**src/rtl/nw_cell_sequencer.sv**
```systemverilog
// nw_cell_sequencer
//   Generates the (i, j) cell address stream that fills the Needleman-Wunsch
//   score matrix. Two traversal orders are supported:
//     mode = 0 : row-major (sequential fill)
//     mode = 1 : anti-diagonal wavefront. Cells on one diagonal do not depend
//                on each other.
//   Row 0 and column 0 are pre-initialised and are skipped because every
//   index starts at START. A start/busy/done handshake talks to the RAM
//   control FSM.
//
// Parameters
//   ROWS, COLS : matrix dimensions. i runs START..ROWS-1, j runs START..COLS-1.
//   START      : first row/column index visited. Must be < ROWS and < COLS.
//
// Ports
//   clk          : system clock
//   rst          : synchronous active-high reset. It aborts a traversal and
//                  no done pulse follows.
//   start        : begin a traversal. Sampled in IDLE only.
//   mode         : traversal order. Latched when start is accepted.
//   en           : step enable (RAM read/write window open)
//   change_index : advance to the next cell. Effective only when en=1.
//   i, j         : current cell. Valid while busy. Holds the final cell
//                  after the traversal ends.
//   busy         : traversal in progress
//   last         : busy and the current cell is (ROWS-1, COLS-1)
//   done         : one-cycle pulse after the final cell is consumed
//   cell_cnt     : count of consumed cells. Present only with CELL_COUNT_EN.
//
// Optional feature macro: CELL_COUNT_EN (adds the cell_cnt progress counter)

module nw_cell_sequencer #(
    parameter int ROWS  = 128,
    parameter int COLS  = 128,
    parameter int START = 1,
    localparam int IW   = $clog2(ROWS) + 1,
    localparam int JW   = $clog2(COLS) + 1
) (
    input  logic          clk,
    input  logic          rst,
    input  logic          start,
    input  logic          mode,
    input  logic          en,
    input  logic          change_index,
    output logic [IW-1:0] i,
    output logic [JW-1:0] j,
    output logic          busy,
    output logic          last,
    output logic          done
`ifdef CELL_COUNT_EN
    ,
    output logic [$clog2(ROWS*COLS):0] cell_cnt
`endif
);

    // The diagonal sum d+1 can reach ROWS+COLS-2. One extra bit above the
    // wider index keeps that sum from overflowing.
    localparam int DW = ((IW > JW) ? IW : JW) + 1;

    localparam logic [IW-1:0] I_FIRST = IW'(START);
    localparam logic [IW-1:0] I_LAST  = IW'(ROWS - 1);
    localparam logic [JW-1:0] J_FIRST = JW'(START);
    localparam logic [JW-1:0] J_LAST  = JW'(COLS - 1);
    localparam logic [DW-1:0] D_FIRST = DW'(START);
    localparam logic [DW-1:0] D_JLAST = DW'(COLS - 1);
    // When d+1 >= START+COLS-1, the first cell of the next diagonal lies on
    // the last column instead of on row START.
    localparam logic [DW-1:0] D_SPLIT = DW'(START + COLS - 1);

    generate
        if (START >= ROWS || START >= COLS) begin : g_bad_start
            $error("nw_cell_sequencer: START must be below ROWS and COLS");
        end
    endgenerate

    typedef enum logic [1:0] {
        IDLE = 2'd0,
        RUN  = 2'd1,
        DONE = 2'd2
    } state_t;

    state_t        state, state_nxt;
    logic [IW-1:0] i_nxt, step_i;
    logic [JW-1:0] j_nxt, step_j;
    logic          mode_q, mode_nxt;
    logic          at_last;
    logic [DW-1:0] d_next, i_diag, j_diag;

    assign at_last = (i == I_LAST) && (j == J_LAST);
    assign last    = busy && at_last;

    // The next diagonal starts at the cell with the smallest legal i.
    // Subtracting the column limit first, and doing it only when the result
    // is >= START, keeps the arithmetic unsigned.
    assign d_next = DW'(i) + DW'(j) + DW'(1);
    assign i_diag = (d_next >= D_SPLIT) ? (d_next - D_JLAST) : D_FIRST;
    assign j_diag = d_next - i_diag;

    // Successor of the current cell for the latched mode. Only used when the
    // current cell is not the final one.
    always_comb begin
        // NOTE: every combinational output gets a default before any branch,
        // so no path leaves a variable unassigned and no latch is inferred.
        step_i = i;
        step_j = j;
        if (!mode_q) begin
            if (j == J_LAST) begin
                step_i = i + IW'(1);
                step_j = J_FIRST;
            end else begin
                step_j = j + JW'(1);
            end
        end else begin
            if (i < I_LAST && j > J_FIRST) begin
                step_i = i + IW'(1);
                step_j = j - JW'(1);
            end else begin
                step_i = IW'(i_diag);
                step_j = JW'(j_diag);
            end
        end
    end

    // Next-state and output logic
    always_comb begin
        state_nxt = state;
        i_nxt     = i;
        j_nxt     = j;
        mode_nxt  = mode_q;
        busy      = 1'b0;
        done      = 1'b0;
        unique case (state)
            IDLE: begin
                if (start) begin
                    state_nxt = RUN;
                    i_nxt     = I_FIRST;
                    j_nxt     = J_FIRST;
                    mode_nxt  = mode;
                end
            end
            RUN: begin
                busy = 1'b1;
                if (en && change_index) begin
                    if (at_last) begin
                        state_nxt = DONE;
                    end else begin
                        i_nxt = step_i;
                        j_nxt = step_j;
                    end
                end
            end
            DONE: begin
                done      = 1'b1;
                state_nxt = IDLE;
            end
            default: state_nxt = IDLE;
        endcase
    end

    always_ff @(posedge clk) begin
        // NOTE: sequential state uses non-blocking assignments, so every
        // register samples values from before the edge. The result then does
        // not depend on process ordering.
        if (rst) begin
            state  <= IDLE;
            i      <= '0;
            j      <= '0;
            mode_q <= 1'b0;
        end else begin
            state  <= state_nxt;
            i      <= i_nxt;
            j      <= j_nxt;
            mode_q <= mode_nxt;
        end
    end

`ifdef CELL_COUNT_EN
    localparam int CW = $clog2(ROWS*COLS) + 1;

    // Counts every advance, including the final one. It holds through DONE
    // and IDLE, so software can read the completed total.
    always_ff @(posedge clk) begin
        if (rst) begin
            cell_cnt <= '0;
        end else if (state == IDLE && start) begin
            cell_cnt <= '0;
        end else if (busy && en && change_index) begin
            cell_cnt <= cell_cnt + CW'(1);
        end
    end
`endif

endmodule
```
**config.mk**
```make
export PLATFORM = ihp-sg13g2
export DESIGN_NAME = nw_cell_sequencer
export DESIGN_NICKNAME = d
export VERILOG_FILES = /design/src/rtl/nw_cell_sequencer.sv
export SDC_FILE = /design/constraint.sdc
export NUM_CORES = 1
export LEC_CHECK = 0
export ABC_AREA = 0
export BUFFER_PORTS_ARGS = -buffer_cell sg13g2_buf_4
export CAP_MARGIN = 20
export CORE_MARGIN = 18
export CORE_UTILIZATION = 45
export DETAILED_ROUTE_END_ITERATION = 8
export PLACE_DENSITY = 0.63
export SYNTH_ARGS = -nofsm -noshare
export SYNTH_HDL_FRONTEND = slang
export SYNTH_SLANG_ARGS = --single-unit
```
**constraint.sdc**
```tcl
create_clock -name clk -period 2 [get_ports clk]
set_input_delay 0 -clock clk [delete_from_list [all_inputs] [get_ports clk]]
set_output_delay 0 -clock clk [all_outputs]
set_load 0.05 [all_outputs]
```
**ihp-sg13g2_excerpts/config.mk**
```make
# Excerpt of ihp-sg13g2/config.mk
# A value set with ?= is a default, which the design's own settings replace.
export DONT_USE_CELLS += \
sg13g2_lgcp_1 \
sg13g2_sighold \
sg13g2_slgcp_1 \
sg13g2_dfrbp_2
export CORE_MARGIN ?= 17.5
export PLACE_DENSITY ?= 0.65
export MIN_ROUTING_LAYER    ?= Metal2
export MAX_ROUTING_LAYER    ?= Metal5
```
**ihp-sg13g2_excerpts/tech.lef**
```lef
# Excerpt of ihp-sg13g2/lef/sg13g2_tech.lef
LAYER Metal1
  TYPE ROUTING ;
  DIRECTION HORIZONTAL ;
  PITCH 0.42 ;
  WIDTH 0.16 ;
END Metal1
LAYER Metal2
  TYPE ROUTING ;
  DIRECTION VERTICAL ;
  PITCH 0.48 ;
  WIDTH 0.20 ;
END Metal2
LAYER Metal3
  TYPE ROUTING ;
  DIRECTION HORIZONTAL ;
  PITCH 0.42 ;
  WIDTH 0.20 ;
END Metal3
LAYER Metal4
  TYPE ROUTING ;
  DIRECTION VERTICAL ;
  PITCH 0.48 ;
  WIDTH 0.20 ;
END Metal4
LAYER Metal5
  TYPE ROUTING ;
  DIRECTION HORIZONTAL ;
  PITCH 0.42 ;
  WIDTH 0.20 ;
END Metal5
# Excerpt of ihp-sg13g2/lef/sg13g2_stdcell.lef
SITE CoreSite
  CLASS CORE ;
  SIZE 0.48 BY 3.78 ;
END CoreSite
```
**ihp-sg13g2_excerpts/setRC.tcl**
```tcl
# Excerpt of ihp-sg13g2/setRC.tcl
# Resistance in kohm and capacitance in pF, per um of wire. Final timing uses extracted values instead.
set_layer_rc -layer Metal2 -resistance 2.53519E-03 -capacitance 1.69121E-04
set_layer_rc -layer Metal3 -resistance 1.54329E-03 -capacitance 1.82832E-04
set_layer_rc -layer Metal4 -resistance 6.31424E-04 -capacitance 1.66454E-04
set_layer_rc -layer Metal5 -resistance 6.84051E-04 -capacitance 8.57431E-05
set_wire_rc -signal -resistance 2.07259E-03 -capacitance 1.73072E-04
set_wire_rc -clock -resistance 2.48603E-03 -capacitance 1.44812E-04
```
**ihp-sg13g2_excerpts/cells.lib**
```liberty
/* An excerpt, not the whole library; the values are those that the flow read. It holds, for a
   selection of cell families, the type with the most total area after synthesis of the first run.
   Some cells of the worst setup path after synthesis of the first run are included. Delay tables
   are given for some arcs of that path, cut to the rows and columns near its slews and loads. Where
   several tables fit an arc's edges, the slowest sets its delay; tables that set no delay on this
   path are left out. Further tables are examples, with their first few index points only.
   Everything else is left out. */
/* ihp-sg13g2/lib/sg13g2_stdcell_typ_1p20V_25C.lib */
library (sg13g2_stdcell_typ_1p20V_25C) {
  delay_model : table_lookup;
  capacitive_load_unit (1,pf);
  leakage_power_unit : "1pW";
  time_unit : "1ns";
  voltage_unit : "1V";
  nom_temperature : 25;
  nom_voltage : 1.2;
  operating_conditions (sg13g2_stdcell_typ_1p20V_25C) {
    process : 1;
    temperature : 25;
    voltage : 1.2;
  }
  power_lut_template (POWER_7x7ds1) {
    variable_1 : input_transition_time;
    variable_2 : total_output_net_capacitance;
  }
  lu_table_template (TIMING_DELAY_7x7ds1) {
    variable_1 : input_net_transition;
    variable_2 : total_output_net_capacitance;
  }
  power_lut_template (passive_POWER_7x1ds1) {
    variable_1 : input_transition_time;
  }
  cell (sg13g2_a21oi_1) {
    area : 9.072;
    cell_leakage_power : 114.477;
    pin (Y) {
      direction : "output";
      function : "!((A1*A2)+B1)";
      max_capacitance : 0.3;
      timing () {
        related_pin : "B1";
        timing_sense : negative_unate;
        timing_type : combinational;
        when : "(A1 * !A2)";
        cell_rise (TIMING_DELAY_7x7ds1) {
          index_1 ("0.0186, 0.0966");
          index_2 ("0.001, 0.0234");
          values ( \
            "0.0442518, 0.177882", \
            "0.0714742, 0.213119" \
          );
        }
      }
    }
    pin (A1) {
      direction : "input";
      capacitance : 0.00301392;
      rise_capacitance : 0.00298592;
      fall_capacitance : 0.00304192;
    }
    pin (A2) {
      direction : "input";
      capacitance : 0.00304949;
      rise_capacitance : 0.00309582;
      fall_capacitance : 0.00300316;
    }
    pin (B1) {
      direction : "input";
      capacitance : 0.00287829;
      rise_capacitance : 0.0029488;
      fall_capacitance : 0.00280779;
    }
  }
  cell (sg13g2_and2_2) {
    area : 10.8864;
    pin (X) {
      direction : "output";
      function : "(A*B)";
      max_capacitance : 0.6;
      timing () {
        related_pin : "B";
        timing_sense : positive_unate;
        timing_type : combinational;
        cell_rise (TIMING_DELAY_7x7ds1) {
          index_1 ("0.0966, 0.174, 0.3294");
          index_2 ("0.001, 0.0468");
          values ( \
            "0.119986, 0.198528", \
            "0.144608, 0.224905", \
            "0.181627, 0.265615" \
          );
        }
      }
    }
    pin (A) {
      direction : "input";
      capacitance : 0.00253864;
      rise_capacitance : 0.00254264;
      fall_capacitance : 0.00253463;
    }
    pin (B) {
      direction : "input";
      capacitance : 0.00255322;
      rise_capacitance : 0.00261141;
      fall_capacitance : 0.00249503;
    }
  }
  cell (sg13g2_buf_4) {
    area : 14.5152;
    pin (X) {
      direction : "output";
      function : "A";
      max_capacitance : 1.2;
      timing () {
        related_pin : "A";
        timing_sense : positive_unate;
        timing_type : combinational;
        cell_rise (TIMING_DELAY_7x7ds1) {
          index_1 ("0.174, 0.3294, 0.6408");
          index_2 ("0.001, 0.0936");
          values ( \
            "0.142069, 0.221334", \
            "0.186016, 0.270647", \
            "0.250398, 0.343617" \
          );
        }
      }
    }
    pin (A) {
      direction : "input";
      capacitance : 0.00370215;
      rise_capacitance : 0.0038592;
      fall_capacitance : 0.00354511;
    }
  }
  cell (sg13g2_dfrbpq_1) {
    area : 48.9888;
    cell_leakage_power : 510.516;
    pin (Q) {
      direction : "output";
      function : "IQ";
      max_capacitance : 0.3;
      timing () {
        related_pin : "CLK";
        timing_sense : non_unate;
        timing_type : rising_edge;
        cell_rise (TIMING_DELAY_7x7ds1) {
          index_1 ("0.0186, 0.0966, 0.174");
          index_2 ("0.0234, 0.039, 0.0648, 0.108");
          values ( \
            "0.221556, 0.264872, 0.336742, 0.456284", \
            "0.259702, 0.303134, 0.374646, 0.494267", \
            "0.28525, 0.328671, 0.400172, 0.519756" \
          );
        }
      }
    }
    pin (CLK) {
      direction : "input";
      capacitance : 0.00276968;
      rise_capacitance : 0.00296935;
      fall_capacitance : 0.00253673;
      internal_power () {
        rise_power (passive_POWER_7x1ds1) {
          index_1 ("0.0186, 0.0966");
          values ( \
            "0.0110468, 0.0106605" \
          );
        }
      }
    }
    pin (D) {
      direction : "input";
      capacitance : 0.00141962;
      rise_capacitance : 0.00140953;
      fall_capacitance : 0.00142972;
    }
    pin (RESET_B) {
      direction : "input";
      capacitance : 0.00508666;
      rise_capacitance : 0.00509659;
      fall_capacitance : 0.00507838;
    }
    ff (IQ,IQN) {
      clear : "RESET_B'";
      clocked_on : "CLK";
      next_state : "D";
    }
  }
  cell (sg13g2_mux2_1) {
    area : 18.144;
    pin (X) {
      direction : "output";
      function : "(!S*A0)+(S*A1)";
      max_capacitance : 0.3;
      timing () {
        related_pin : "S";
        timing_sense : negative_unate;
        timing_type : combinational;
        when : "(A0 * !A1)";
        cell_fall (TIMING_DELAY_7x7ds1) {
          index_1 ("0.0966, 0.174");
          index_2 ("0.001, 0.0234");
          values ( \
            "0.171992, 0.237997", \
            "0.193266, 0.259153" \
          );
        }
      }
    }
    pin (A0) {
      direction : "input";
      capacitance : 0.00278055;
      rise_capacitance : 0.00282301;
      fall_capacitance : 0.00273808;
    }
    pin (A1) {
      direction : "input";
      capacitance : 0.00288461;
      rise_capacitance : 0.0029269;
      fall_capacitance : 0.00284232;
    }
    pin (S) {
      direction : "input";
      capacitance : 0.00505031;
      rise_capacitance : 0.00509659;
      fall_capacitance : 0.00500403;
    }
  }
  cell (sg13g2_o21ai_1) {
    area : 9.072;
    cell_leakage_power : 126.64;
    pin (Y) {
      direction : "output";
      function : "!((A1+A2)*B1)";
      max_capacitance : 0.3;
      timing () {
        related_pin : "A1";
        timing_sense : negative_unate;
        timing_type : combinational;
        cell_rise (TIMING_DELAY_7x7ds1) {
          index_1 ("0.0186, 0.0966, 0.174");
          index_2 ("0.001, 0.0234, 0.039");
          values ( \
            "0.0668415, 0.223627, 0.330984", \
            "0.0953483, 0.256032, 0.363672", \
            "0.113884, 0.283765, 0.391799" \
          );
        }
      }
      internal_power () {
        related_pin : "B1";
        rise_power (POWER_7x7ds1) {
          index_1 ("0.0186, 0.0966");
          index_2 ("0.001, 0.0234, 0.039");
          values ( \
            "0.00172614, 0.00224959, 0.00224182", \
            "0.00156982, 0.00200902, 0.00204874" \
          );
        }
      }
    }
    pin (A1) {
      direction : "input";
      capacitance : 0.00337155;
      rise_capacitance : 0.00346418;
      fall_capacitance : 0.00327892;
    }
    pin (A2) {
      direction : "input";
      capacitance : 0.0033406;
      rise_capacitance : 0.00352754;
      fall_capacitance : 0.00315366;
    }
    pin (B1) {
      direction : "input";
      capacitance : 0.00320963;
      rise_capacitance : 0.00329962;
      fall_capacitance : 0.00311964;
    }
  }
  cell (sg13g2_or2_1) {
    area : 9.072;
    pin (X) {
      direction : "output";
      function : "(A+B)";
      max_capacitance : 0.3;
      timing () {
        related_pin : "B";
        timing_sense : positive_unate;
        timing_type : combinational;
        cell_fall (TIMING_DELAY_7x7ds1) {
          index_1 ("0.0966, 0.174");
          index_2 ("0.001, 0.0234");
          values ( \
            "0.117977, 0.183621", \
            "0.140645, 0.207804" \
          );
        }
      }
    }
    pin (A) {
      direction : "input";
      capacitance : 0.00246875;
      rise_capacitance : 0.0024593;
      fall_capacitance : 0.00247819;
    }
    pin (B) {
      direction : "input";
      capacitance : 0.00229712;
      rise_capacitance : 0.00234896;
      fall_capacitance : 0.00224527;
    }
  }
  cell (sg13g2_xnor2_1) {
    area : 14.5152;
    cell_leakage_power : 194.767;
    pin (Y) {
      direction : "output";
      function : "!(A^B)";
      max_capacitance : 0.3;
    }
    pin (A) {
      direction : "input";
      capacitance : 0.00562179;
      rise_capacitance : 0.00565498;
      fall_capacitance : 0.0055886;
    }
    pin (B) {
      direction : "input";
      capacitance : 0.00508831;
      rise_capacitance : 0.00510961;
      fall_capacitance : 0.00506701;
    }
  }
}
```
## Cells and area after synthesis of the first run, for the excerpt's cell types

Cells by type:

| cell | number | area of all instances (µm²) |
|---|---|---|
| dfrbpq_1 | 19 | 930.8 |
| o21ai_1 | 34 | 308.4 |
| a21oi_1 | 32 | 290.3 |
| xnor2_1 | 16 | 232.2 |
| or2_1 | 13 | 117.9 |
| mux2_1 | 6 | 108.9 |
| buf_4 | 3 | 43.5 |
| and2_2 | 1 | 10.9 |
| types not in the excerpt (27) | 224 | 2,200.4 |
| total | 348 | 4,243.4 |

## Worst setup path after synthesis of the first run, arc by arc

No wires, ideal clock.

| launch | value |
|---|---|
| path type | register to register |
| launch clock arrival | 0.0000 ns |

Arc by arc:

| cell | timing arc | transitions | input transition (ns) | load capacitance (pF) | cell delay (ns) |
|---|---|---|---|---|---|
| dfrbpq_1 | CLK to Q | rise to rise | 0.0000 | 0.0564 | 0.3042 |
| buf_4 | A to X | rise to rise | 0.2353 | 0.0371 | 0.1912 |
| nor2_2 | A to Y | rise to fall | 0.0616 | 0.0124 | 0.0558 |
| o21ai_1 | A1 to Y | fall to rise | 0.0745 | 0.0203 | 0.2247 |
| and2_2 | B to X | rise to rise | 0.2330 | 0.0171 | 0.1875 |
| a221oi_1 | A1 to Y | rise to fall | 0.0575 | 0.0082 | 0.1026 |
| or2_1 | B to X | fall to fall | 0.0992 | 0.0028 | 0.1240 |
| a21oi_1 | B1 to Y | fall to rise | 0.0290 | 0.0102 | 0.1032 |
| mux2_1 | S to X | rise to fall | 0.1115 | 0.0025 | 0.1804 |
| or4_1 | B to X | fall to fall | 0.0346 | 0.0031 | 0.1950 |
| o21ai_1 | B1 to Y | fall to rise | 0.0426 | 0.0014 | 0.0350 |

| at the end point | value |
|---|---|
| arrival | 1.7037 ns |
| data required time | 1.8720 ns |
| setup slack | 0.1682 ns |

==> qor.yml, run 1 <==
routing:
  first_iter_violations: 133
  vias_per_cell: 6.35
  finalWirelength_mm: 10.0
  drcViolationCount: 0
  final_antenna_net_count: 0
  drt-metal2-wl_mm: 5.02
  first_pass_iters: 4
  vias: 2653
  metal4WireLength_um: 417
  wl_per_cell_um: 23.9
  dr_wl_metal3_mm: 4.56
worst_setup_path:
  worst-path-buf-inv: 1
  endpoint_kind: "flip-flop"
  critPathCapture: "i[7]"
  cp-startpoint: "i[2]"
  slowest_delay_ns: 0.22
  crit_arrival_ns: 1.91
  worstPathMaxFanout: 5
  ff2ff_setup_slack_ns: 0.15
  worst_path_most_repeated_cell: "o21ai_1"
  path_cells: "buf_1 -> a22oi_1 -> o21ai_1 -> a21o_1 -> a221oi_1 -> nand3_1 -> a21oi_1 -> mux2_1 -> or4_1 -> o21ai_1"
  r2r_end: "i[7]"
  startpoint_type: "flip-flop"
  worstSetupPathType: "flip-flop to flip-flop"
  crit_required_ns: 2.06
  rr_worst_depth: 10
  path_delay_family: "compound AO/OA/AOI/OAI gates"
  reg2reg_from: "i[2]"
  cpMaxStageDelayCell: "dfrbpq_1"
  worstSetupPathDepth: 10
floorplan:
  io_pins: 25
  dieArea_um2: 17700
  rows: 25
  core_area_um2: 9120
  die_h_um: 133
  die_x_um: 133
  initial_core_util_pct: 46.5
  nWellTaps: 0
sta:
  drv_slew: 0
  drv_fanout: 0
  min_period_ns: 1.85
  setup_ws_ns: 0.152
  worst_pin_slew_ns: 0.286
  relSlewSlack_pct: 88.6
  setup_viol: 0
  finalCritPeriodShare_pct: 92.4
  hold_viol: 0
  skew_ns: 0.00507
  rsz0062_at_grt: "yes"
  fmax_ghz: 0.541
synth:
  synth_top_area_share_pct: 21.9
  ys_seq_area_share_pct: 21.9
  synth_area_leader_cell: "dfrbpq_1"
  ys_warn_count: 1
  muxShareOfSynthArea_pct: 2.57
  synth-main-ff-cell: "dfrbpq_1"
  synth-simple-area-share_pct: 35.5
  synth_cells: 348
  synth_comb_area_leader: "simple AND/OR/NAND/NOR gates"
  synth-seq-cells: 19
  synth_area_um2: 4240
  yosys.area_share.xor_xnor_pct: 7.87
  syn_avg_cell_area_um2: 12.2
  yosys-top-cells-area: "dfrbpq_1 (22%), o21ai_1 (7.3%), a21oi_1 (6.8%), xnor2_1 (5.5%), nor2_1 (5.0%)"
  synth_compound_area_share_pct: 22.6
  synth_cell_types: 35
pwr:
  power_density_nw_per_um2: 172
  vdd_ir_drop_max_mv: 2.35
  leakage_nw: 278
  total_power_w: 0.000839
grt:
  grt_max_degree: 9
  grt_pass1_vias: 2573
  grt_pass1_wl_mm: 15.8
  grtUsageTotal_pct: 7.83
  antenna_found_initial: 0
  grt-ovfl-total: 0
run_status:
  status: "finished, final reports clean"
final_layout:
  drive_above_1_share_pct: 9.57
  fin_cells: 418
  diodes: 0
  area_delta_synth_final_pct: 15.0
  postLayoutCoreUtil_pct: 53.6
  seqCellArea_um2: 931
  final_area_um2: 4880
  multiInputGateArea_um2: 2920
  fill_cells: 577
  final_nets: 425
cts:
  cts-buffers-inserted: 5
  clockBufferDepth: 2
  root_buffer: "buf_4"
  clkLatencyLatePin_ns: 0.19
  cts_tree: "done"
  path_clk_slew_ns: 0.04
  clock_sinks: 19
  htree_levels: 2
placement:
  hpwl_mm: 8.02
  io_buffers: 24
  post_dp_cell_area_um2: 4710
  place.gp.congestion: 0.468
  place_inst: 405
  post-place-ws_ns: 0.0922
worst_hold_path:
  holdCritPathClass: "input port to flip-flop"
  hold_start: "start"
job:
  cap_violations: 0
-- cells by family (layout without fill, tap and decap cells) --
kind of cell | Yosys count | count (layout)
XOR/XNOR | 23 | 23
other | 1 | 19
AND/OR/NAND/NOR | 162 | 162
flip-flops | 19 | 19
buffers and inverters | 42 | 94
AO/OA/AOI/OAI | 95 | 95
multiplexers | 6 | 6
-- cell usage in the layout (no fill, tap or decap), drive strengths merged, types with 15 or more instances in the layout --
master  instances
dfrbpq         19
a21oi          33
o21ai          34
inv            15
xnor2          16
nand3          15
tiehi          19
nand2          28
nor2           31
buf            76
-- synthesized netlist by cell type (all sizes together), types with 5 or more instances --
cell    instances
nor2b           7
nand2b          9
inv            14
a21o            8
a221oi          7
nor3           13
and3            6
nor4           10
a21oi          33
or2            13
nand3          15
xor2            7
dfrbpq         19
nor2           31
and2           13
nand2          28
xnor2          16
and4            5
mux2            6
a22oi          13
buf            28
o21ai          34
-- how the worst min path moves through the flow --
stage | end | slack [ns] | cells after the start
after CTS | state[0] | 0.02 | 3
after global placement | state[1] | 0.17 | 2
after detailed placement | state[1] | 0.17 | 2
final | state[0] | 0.02 | 3
after floorplan | mode_q | 0.11 | 2
after global routing | state[0] | 0.02 | 3
-- tightest hold or removal path, stage by stage --
cell and delay (ns):
buf_4 0.06, nand2b_1 0.06, a21oi_1 0.06
-- final cells by class --
| class | count | share of cell area [%] |
|---|---|---|
| clock buffers | 5 | 1.49 |
| flip-flops and latches | 19 | 19.1 |
| repair buffers | 74 | 15.2 |
| inverters | 14 | 1.56 |
| tie cells | 19 | 2.82 |
| multi-input cells | 286 | 59.8 |
| clock inverters | 1 | 0.111 |
-- sequential cells by signal, summed over array words and instances (netlist names) --
| register | flops |
|---|---|
| i | 8 |
| state | 2 |
| mode_q | 1 |
| j | 8 |
-- metrics by stage --
stage | hold WS (ns) | TNS (ns)
floorplan | 0.106 | 0
global placement | 0.174 | 0
detailed placement | 0.173 | 0
CTS | 0.0185 | 0
global route | 0.0215 | -0.0175
finish | 0.0223 | 0
-- metal layers --
layer	vias to the layer above	part of all wire, %	track usage (%)
Metal5	-	0	0
Metal4	0	4.2	0.241
Metal3	75	46	12.3
Metal2	1218	50	19.7
Metal1	1360	-	-
-- where the power goes --
part	internal (W)	switching (W)
Clock	0.0000937	0.0000993
Combinational	0.0000440	0.0000756
Sequential	0.000520	0.00000568
-- repair_timing --
action / 4_1_cts / 5_1_grt
gates resized for setup: 0 / 2
setup endpoints to repair: 0 / 4
setup buffers: 0 / 4
endpoints found under the hold margin: 4 / 0
hold buffers: 3 / 0
Power figures use the tool's default switching activity.
==> run 2, diff against run 1 <==
--- a/config.mk
+++ b/config.mk
@@ -10,6 +10,7 @@
 export CAP_MARGIN = 20
 export CORE_MARGIN = 18
 export CORE_UTILIZATION = 45
+export CTS_CLUSTER_SIZE = 6
 export DETAILED_ROUTE_END_ITERATION = 8
 export PLACE_DENSITY = 0.63
 export SYNTH_ARGS = -nofsm -noshare
==> constraint.sdc (replaced) <==
create_clock -name clk -period 2.1 [get_ports clk]
set_input_delay 0 -clock clk [delete_from_list [all_inputs] [get_ports clk]]
set_output_delay 0 -clock clk [all_outputs]
set_load 0.05 [all_outputs]
==> run 2 against run 1 <==
Compared with the run above:
- first-iteration DRC count up 36%
- fmax down 4.1%
- critical path depth unchanged
==> qor.yml, run 2 (synthesized netlist as in run 1, its figures left out) <==
worst_setup_path:
  startpoint_type: "flip-flop"  # unchanged
  endpoint_kind: "flip-flop"  # unchanged
  r2r_end: "i[4]"  # was i[7]
  crit_required_ns: 2.16  # was 2.06 ns
  rr_worst_depth: 10  # unchanged
  worstSetupPathType: "flip-flop to flip-flop"  # unchanged
  reg2reg_from: "j[2]"  # was i[2]
  ff2ff_setup_slack_ns: 0.17  # was 0.15 ns
  worstPathMaxFanout: 8  # was 5
  crit_arrival_ns: 1.98  # was 1.91 ns
routing:
  drcViolationCount: 0  # unchanged
  vias_per_cell: 6.47  # was 6.35
  first_iter_violations: 181  # was 133
  finalWirelength_mm: 9.77  # was 10.0 mm
  first_pass_iters: 4  # unchanged
  final_antenna_net_count: 0  # unchanged
  vias: 2661  # was 2653
  wl_per_cell_um: 23.8  # was 23.9 um
grt:
  grt_pass1_wl_mm: 15.8  # about the same
  grt_max_degree: 9  # unchanged
  use_metal3_pct: 12.2  # was 12.3%
  gr-usage-metal2_pct: 19.4  # was 19.7%
  busiest_layer: "Metal2"  # unchanged
  use_metal4_pct: 0.134  # was 0.241%
  grt-ovfl-total: 0  # unchanged
  antenna_found_initial: 0  # unchanged
  grtUsageTotal_pct: 7.72  # was 7.83%
  grt_pass1_vias: 2597  # was 2573
floorplan:
  rows: 25  # unchanged
  nWellTaps: 0  # unchanged
  io_pins: 25  # unchanged
  initial_core_util_pct: 46.5  # unchanged
  die_x_um: 133  # unchanged
  dieArea_um2: 17700  # unchanged
  core_area_um2: 9120  # unchanged
  die_h_um: 133  # unchanged
sta:
  setup_ws_ns: 0.173  # was 0.152 ns
  setup_viol: 0  # unchanged
  rsz0062_at_grt: "no"  # was yes
  min_period_ns: 1.93  # was 1.85 ns
  worst_pin_slew_ns: 0.331  # was 0.286 ns
  relSlewSlack_pct: 86.8  # was 88.6%
  finalCritPeriodShare_pct: 91.8  # was 92.4%
  skew_ns: 0.00839  # was 0.00507 ns
  fmax_ghz: 0.519  # was 0.541 GHz
  finalSetupTns_ns: 0  # unchanged
  drv_slew: 0  # unchanged
  drv_fanout: 0  # unchanged
  hold_viol: 0  # unchanged
pwr:
  total_power_w: 0.000794  # was 0.000839 W
  leakage_nw: 281  # was 278 nW
  vdd_ir_drop_max_mv: 1.65  # was 2.35 mV
  power_density_nw_per_um2: 164  # was 172 nW/um2
worst_hold_path:
  holdCritPathClass: "input port to flip-flop"  # unchanged
  hold_start: "start"  # unchanged
  worstHoldEndpoint: "state[0]"  # unchanged
  worstHoldPathCells: 3  # unchanged
final_layout:
  final_cell_mix: "buf_1 (36), o21ai_1 (34), a21oi_1 (32)"  # was buf_1 (45), o21ai_1 (34), a21oi_1 (32)
  area_delta_synth_final_pct: 14.2  # was 15.0%
  postLayoutCoreUtil_pct: 53.2  # was 53.6%
  largest_registers: "i (8), j (8), state (2)"  # unchanged
  diodes: 0  # unchanged
  final_common_cell: "buf_1"  # unchanged
  final_nets: 418  # was 425
  fill_cells: 583  # was 577
  drive_above_1_share_pct: 9.49  # was 9.57%
  final_area_um2: 4850  # was 4880 um2
cts:
  clockBufferDepth: 2  # unchanged
  htree_levels: 2  # unchanged
  cts-buffers-inserted: 5  # unchanged
  path_clk_slew_ns: 0.05  # was 0.04 ns
  cts_resized: 0  # unchanged
  root_buffer: "buf_4"  # unchanged
  cts_tree: "done"  # unchanged
  clock_sinks: 19  # unchanged
  clkLatencyLatePin_ns: 0.19  # about the same
run_status:
  status: "finished, final reports clean"  # unchanged
placement:
  place.gp.congestion: 0.480  # was 0.468
  post_dp_cell_area_um2: 4670  # was 4710 um2
  post-place-ws_ns: 0.164  # was 0.0922 ns
  io_buffers: 24  # unchanged
  hpwl_mm: 7.87  # was 8.02 mm
job:
  cap_violations: 0  # unchanged
run 2: cell types whose count changed in the layout (fill, tap and decap cells not counted), sizes merged:
cell,change
buf,-8
dlygate4sd3,+1
run 2: how the worst max path moves through the flow:
stage	start	end	cells past startpoint
4_1_cts	i[0]	i[6]	9
5_1_grt	j[2]	i[4]	10
6_report	j[2]	i[4]	10
2_1_floorplan	i[1]	i[7]	10
3_3_place_gp	i[0]	i[6]	9
3_5_place_dp	i[0]	i[6]	9
run 2: critical path: stages (launching register included):
cell and delay (ns):
dfrbpq_1 0.25, buf_1 0.18, and4_1 0.21, nand4_1 0.19, nor2_1 0.14, o21ai_1 0.18
buf_1 0.16, nor2_1 0.16, a21o_1 0.16, a22oi_1 0.08, a21oi_1 0.08
run 2: per-stage QoR:
stage          instances  hold WS (ns)
2_1_floorplan        366         0.106
3_3_place_gp         399         0.169
3_5_place_dp         399         0.168
4_1_cts              409        0.0243
5_1_grt              411        0.0400
6_report             411        0.0419
run 2: where the power goes:
| part | internal, W | switching, W |
|---|---|---|
| registers | 0.000496 | 0.00000531 |
| logic | 0.0000435 | 0.0000719 |
| clock network | 0.0000891 | 0.0000880 |
run 2: cell type report:
class                      instances  area, um2  share of cell area [%]
sequential                        19        931                    19.2
clock inverter                     1       5.44                   0.112
clock buffer                       5       72.6                    1.50
timing repair buffer              67        717                    14.8
tie                               19        138                    2.85
inverter                          14       76.2                    1.57
multi-input combinational        286       2910                    60.0
run 2: per-layer routing:
metal	wire (um)	share of wire [%]
Metal2	4990	51
Metal3	4340	44
Metal4	446	4.6
Metal5	0	0
run 2: timing repair:
| action | 4_1_cts | 5_1_grt |
|---|---|---|
| setup buffers | 0 | 2 |
| endpoints found under the setup margin | 0 | 1 |
| hold buffers | 4 | 0 |
| hold endpoints to repair | 4 | 0 |
==> run 3, diff against run 2 <==
--- a/config.mk
+++ b/config.mk
@@ -12,6 +12,7 @@
 export CORE_UTILIZATION = 45
 export CTS_CLUSTER_SIZE = 6
 export DETAILED_ROUTE_END_ITERATION = 8
+export MAX_ROUTING_LAYER = Metal4
 export PLACE_DENSITY = 0.63
 export SYNTH_ARGS = -nofsm -noshare
 export SYNTH_HDL_FRONTEND = slang
==> constraint.sdc (replaced) <==
create_clock -name clk -period 2.3 [get_ports clk]
set_input_delay 0 -clock clk [delete_from_list [all_inputs] [get_ports clk]]
set_output_delay 0 -clock clk [all_outputs]
set_load 0.05 [all_outputs]
==> run 3 against run 2 <==
Compared with the run above:
- global-route usage up 2.8 points
- clock skew down 0.0044 ns
- wire length is 1.7% lower
- register-to-register slack gained 0.09 ns
- critical path depth fell by 3
- critical path type unchanged
- largest cell class unchanged
- utilization fell by 0.60 points
- non-clock buffer count decreased by 5
- final cell count shrank 1.2%
- via count is 2.7% lower
- setup slack better by 0.093 ns
- clock power shrank 4%
==> qor.yml, run 3 (synthesized netlist as in run 1, its figures left out) <==
cts:
  cts_tree: "done"  # unchanged
  cts-buffers-inserted: 5  # unchanged
  postCtsHoldBufs: 4  # unchanged
  cts_setup_buffers: 0  # unchanged
  path_clk_slew_ns: 0.05  # about the same
  root_buffer: "buf_4"  # unchanged
  clockBufferDepth: 2  # unchanged
  cts_resized: 0  # unchanged
  clkLatencyLatePin_ns: 0.19  # about the same
  htree_levels: 2  # unchanged
  clock_sinks: 19  # unchanged
grt:
  grt_pass1_vias: 2566  # was 2597
  grt_max_degree: 9  # unchanged
  grtUsageTotal_pct: 10.5  # was 7.72%
  grt-ovfl-total: 0  # unchanged
  antenna_found_initial: 0  # unchanged
  grt_pass1_wl_mm: 15.3  # was 15.8 mm
routing:
  vias: 2589  # was 2661
  first_iter_violations: 152  # was 181
  finalWirelength_mm: 9.61  # was 9.77 mm
  first_pass_iters: 4  # unchanged
  vias_per_cell: 6.38  # was 6.47
  dr_wl_metal3_mm: 4.30  # was 4.34 mm
  drcViolationCount: 0  # unchanged
  final_antenna_net_count: 0  # unchanged
  drt-metal2-wl_mm: 5.01  # was 4.99 mm
  metal4WireLength_um: 296  # was 446 um
  wl_per_cell_um: 23.7  # was 23.8 um
final_layout:
  drive_above_1_share_pct: 9.11  # was 9.49%
  final_common_cell: "o21ai_1"  # was buf_1
  fill_cells: 555  # was 583
  final_cell_mix: "o21ai_1 (34), buf_1 (33), a21oi_1 (32)"  # was buf_1 (36), o21ai_1 (34), a21oi_1 (32)
  final_nets: 413  # was 418
  largest_registers: "i (8), j (8), state (2)"  # unchanged
  postLayoutCoreUtil_pct: 52.6  # was 53.2%
  area_delta_synth_final_pct: 12.9  # was 14.2%
  diodes: 0  # unchanged
worst_setup_path:
  worstSetupPathType: "flip-flop to flip-flop"  # unchanged
  crit_arrival_ns: 2.12  # was 1.98 ns
  worstPathMaxFanout: 8  # unchanged
  crit_required_ns: 2.38  # was 2.16 ns
  endpoint_kind: "flip-flop"  # unchanged
  startpoint_type: "flip-flop"  # unchanged
  ff2ff_setup_slack_ns: 0.27  # was 0.17 ns
placement:
  io_buffers: 24  # unchanged
  hpwl_mm: 7.58  # was 7.87 mm
  place.gp.congestion: 0.571  # was 0.480
  post-place-ws_ns: 0.311  # was 0.164 ns
floorplan:
  nWellTaps: 0  # unchanged
  initial_core_util_pct: 46.5  # unchanged
  core_area_um2: 9120  # unchanged
  rows: 25  # unchanged
  dieArea_um2: 17700  # unchanged
  die_x_um: 133  # unchanged
  io_pins: 25  # unchanged
  die_h_um: 133  # unchanged
sta:
  worst_pin_slew_ns: 0.645  # was 0.331 ns
  setup_ws_ns: 0.265  # was 0.173 ns
  finalCritPeriodShare_pct: 88.5  # was 91.8%
  rsz0062_at_grt: "no"  # unchanged
  hold_viol: 0  # unchanged
  min_period_ns: 2.03  # was 1.93 ns
  drv_fanout: 0  # unchanged
  skew_ns: 0.00397  # was 0.00839 ns
  fmax_ghz: 0.491  # was 0.519 GHz
  relSlewSlack_pct: 74.3  # was 86.8%
  hold_ws_ns: 0.0357  # was 0.0419 ns
  finalSetupTns_ns: 0  # unchanged
  drv_slew: 0  # unchanged
  setup_viol: 0  # unchanged
worst_hold_path:
  holdCritPathClass: "input port to flip-flop"  # unchanged
pwr:
  leakage_nw: 289  # was 281 nW
  vdd_ir_drop_max_mv: 1.92  # was 1.65 mV
  power_density_nw_per_um2: 152  # was 164 nW/um2
job:
  cap_violations: 0  # unchanged
run_status:
  status: "finished, final reports clean"  # unchanged
==> run 3: worst paths after layout <==
| check | start | to | cells after the start |
|---|---|---|---|
| worst max-delay path | i[2] | i[6] | 7 |
| worst min-delay path | start | state[0] | 3 |
| worst max register to register | i[2] | i[6] | 7 |
| worst min register to register | mode_q | mode_q | 2 |
==> run 3: where the power goes <==
part	total [W]	switching (W)	internal [W]
clock	0.000170	0.0000878	0.0000815
sequential	0.000458	0.00000586	0.000452
combinational	0.000102	0.0000635	0.0000388
==> run 3: area by class of cell <==
type,instances,area [um2],area share (%)
Inverter,14,76.2,1.59
Sequential cell,19,931,19.4
Clock buffer,5,72.6,1.51
Clock inverter,1,5.44,0.114
Tie cell,19,138,2.88
Timing Repair Buffer,62,662,13.8
Multi-Input combinational cell,286,2910,60.7
==> run 3: worst max-delay path, cell delays in order, from the launching register on <==
cell      delay [ns]
dfrbpq_1        0.26
xnor2_1         0.25
nor2_1          0.11
a221oi_1        0.56
nor2_1          0.22
a221oi_1        0.23
mux2_1          0.20
or2_1           0.10
==> run 3: through the flow <==
stage,instance area (um2),cells,total power (W)
global placement,4650,396,0.000561
detailed placement,4650,396,0.000560
floorplan,4370,366,0.000537
CTS,4790,406,0.000733
finish,4790,406,0.000730
global route,4790,406,0.000761
==> run 3: layer usage <==
metal	global-route usage [%]	part of all wire (%)
Metal2	18.7	52
Metal3	11.8	45
Metal4	0.535	3.1
Metal5	-	0
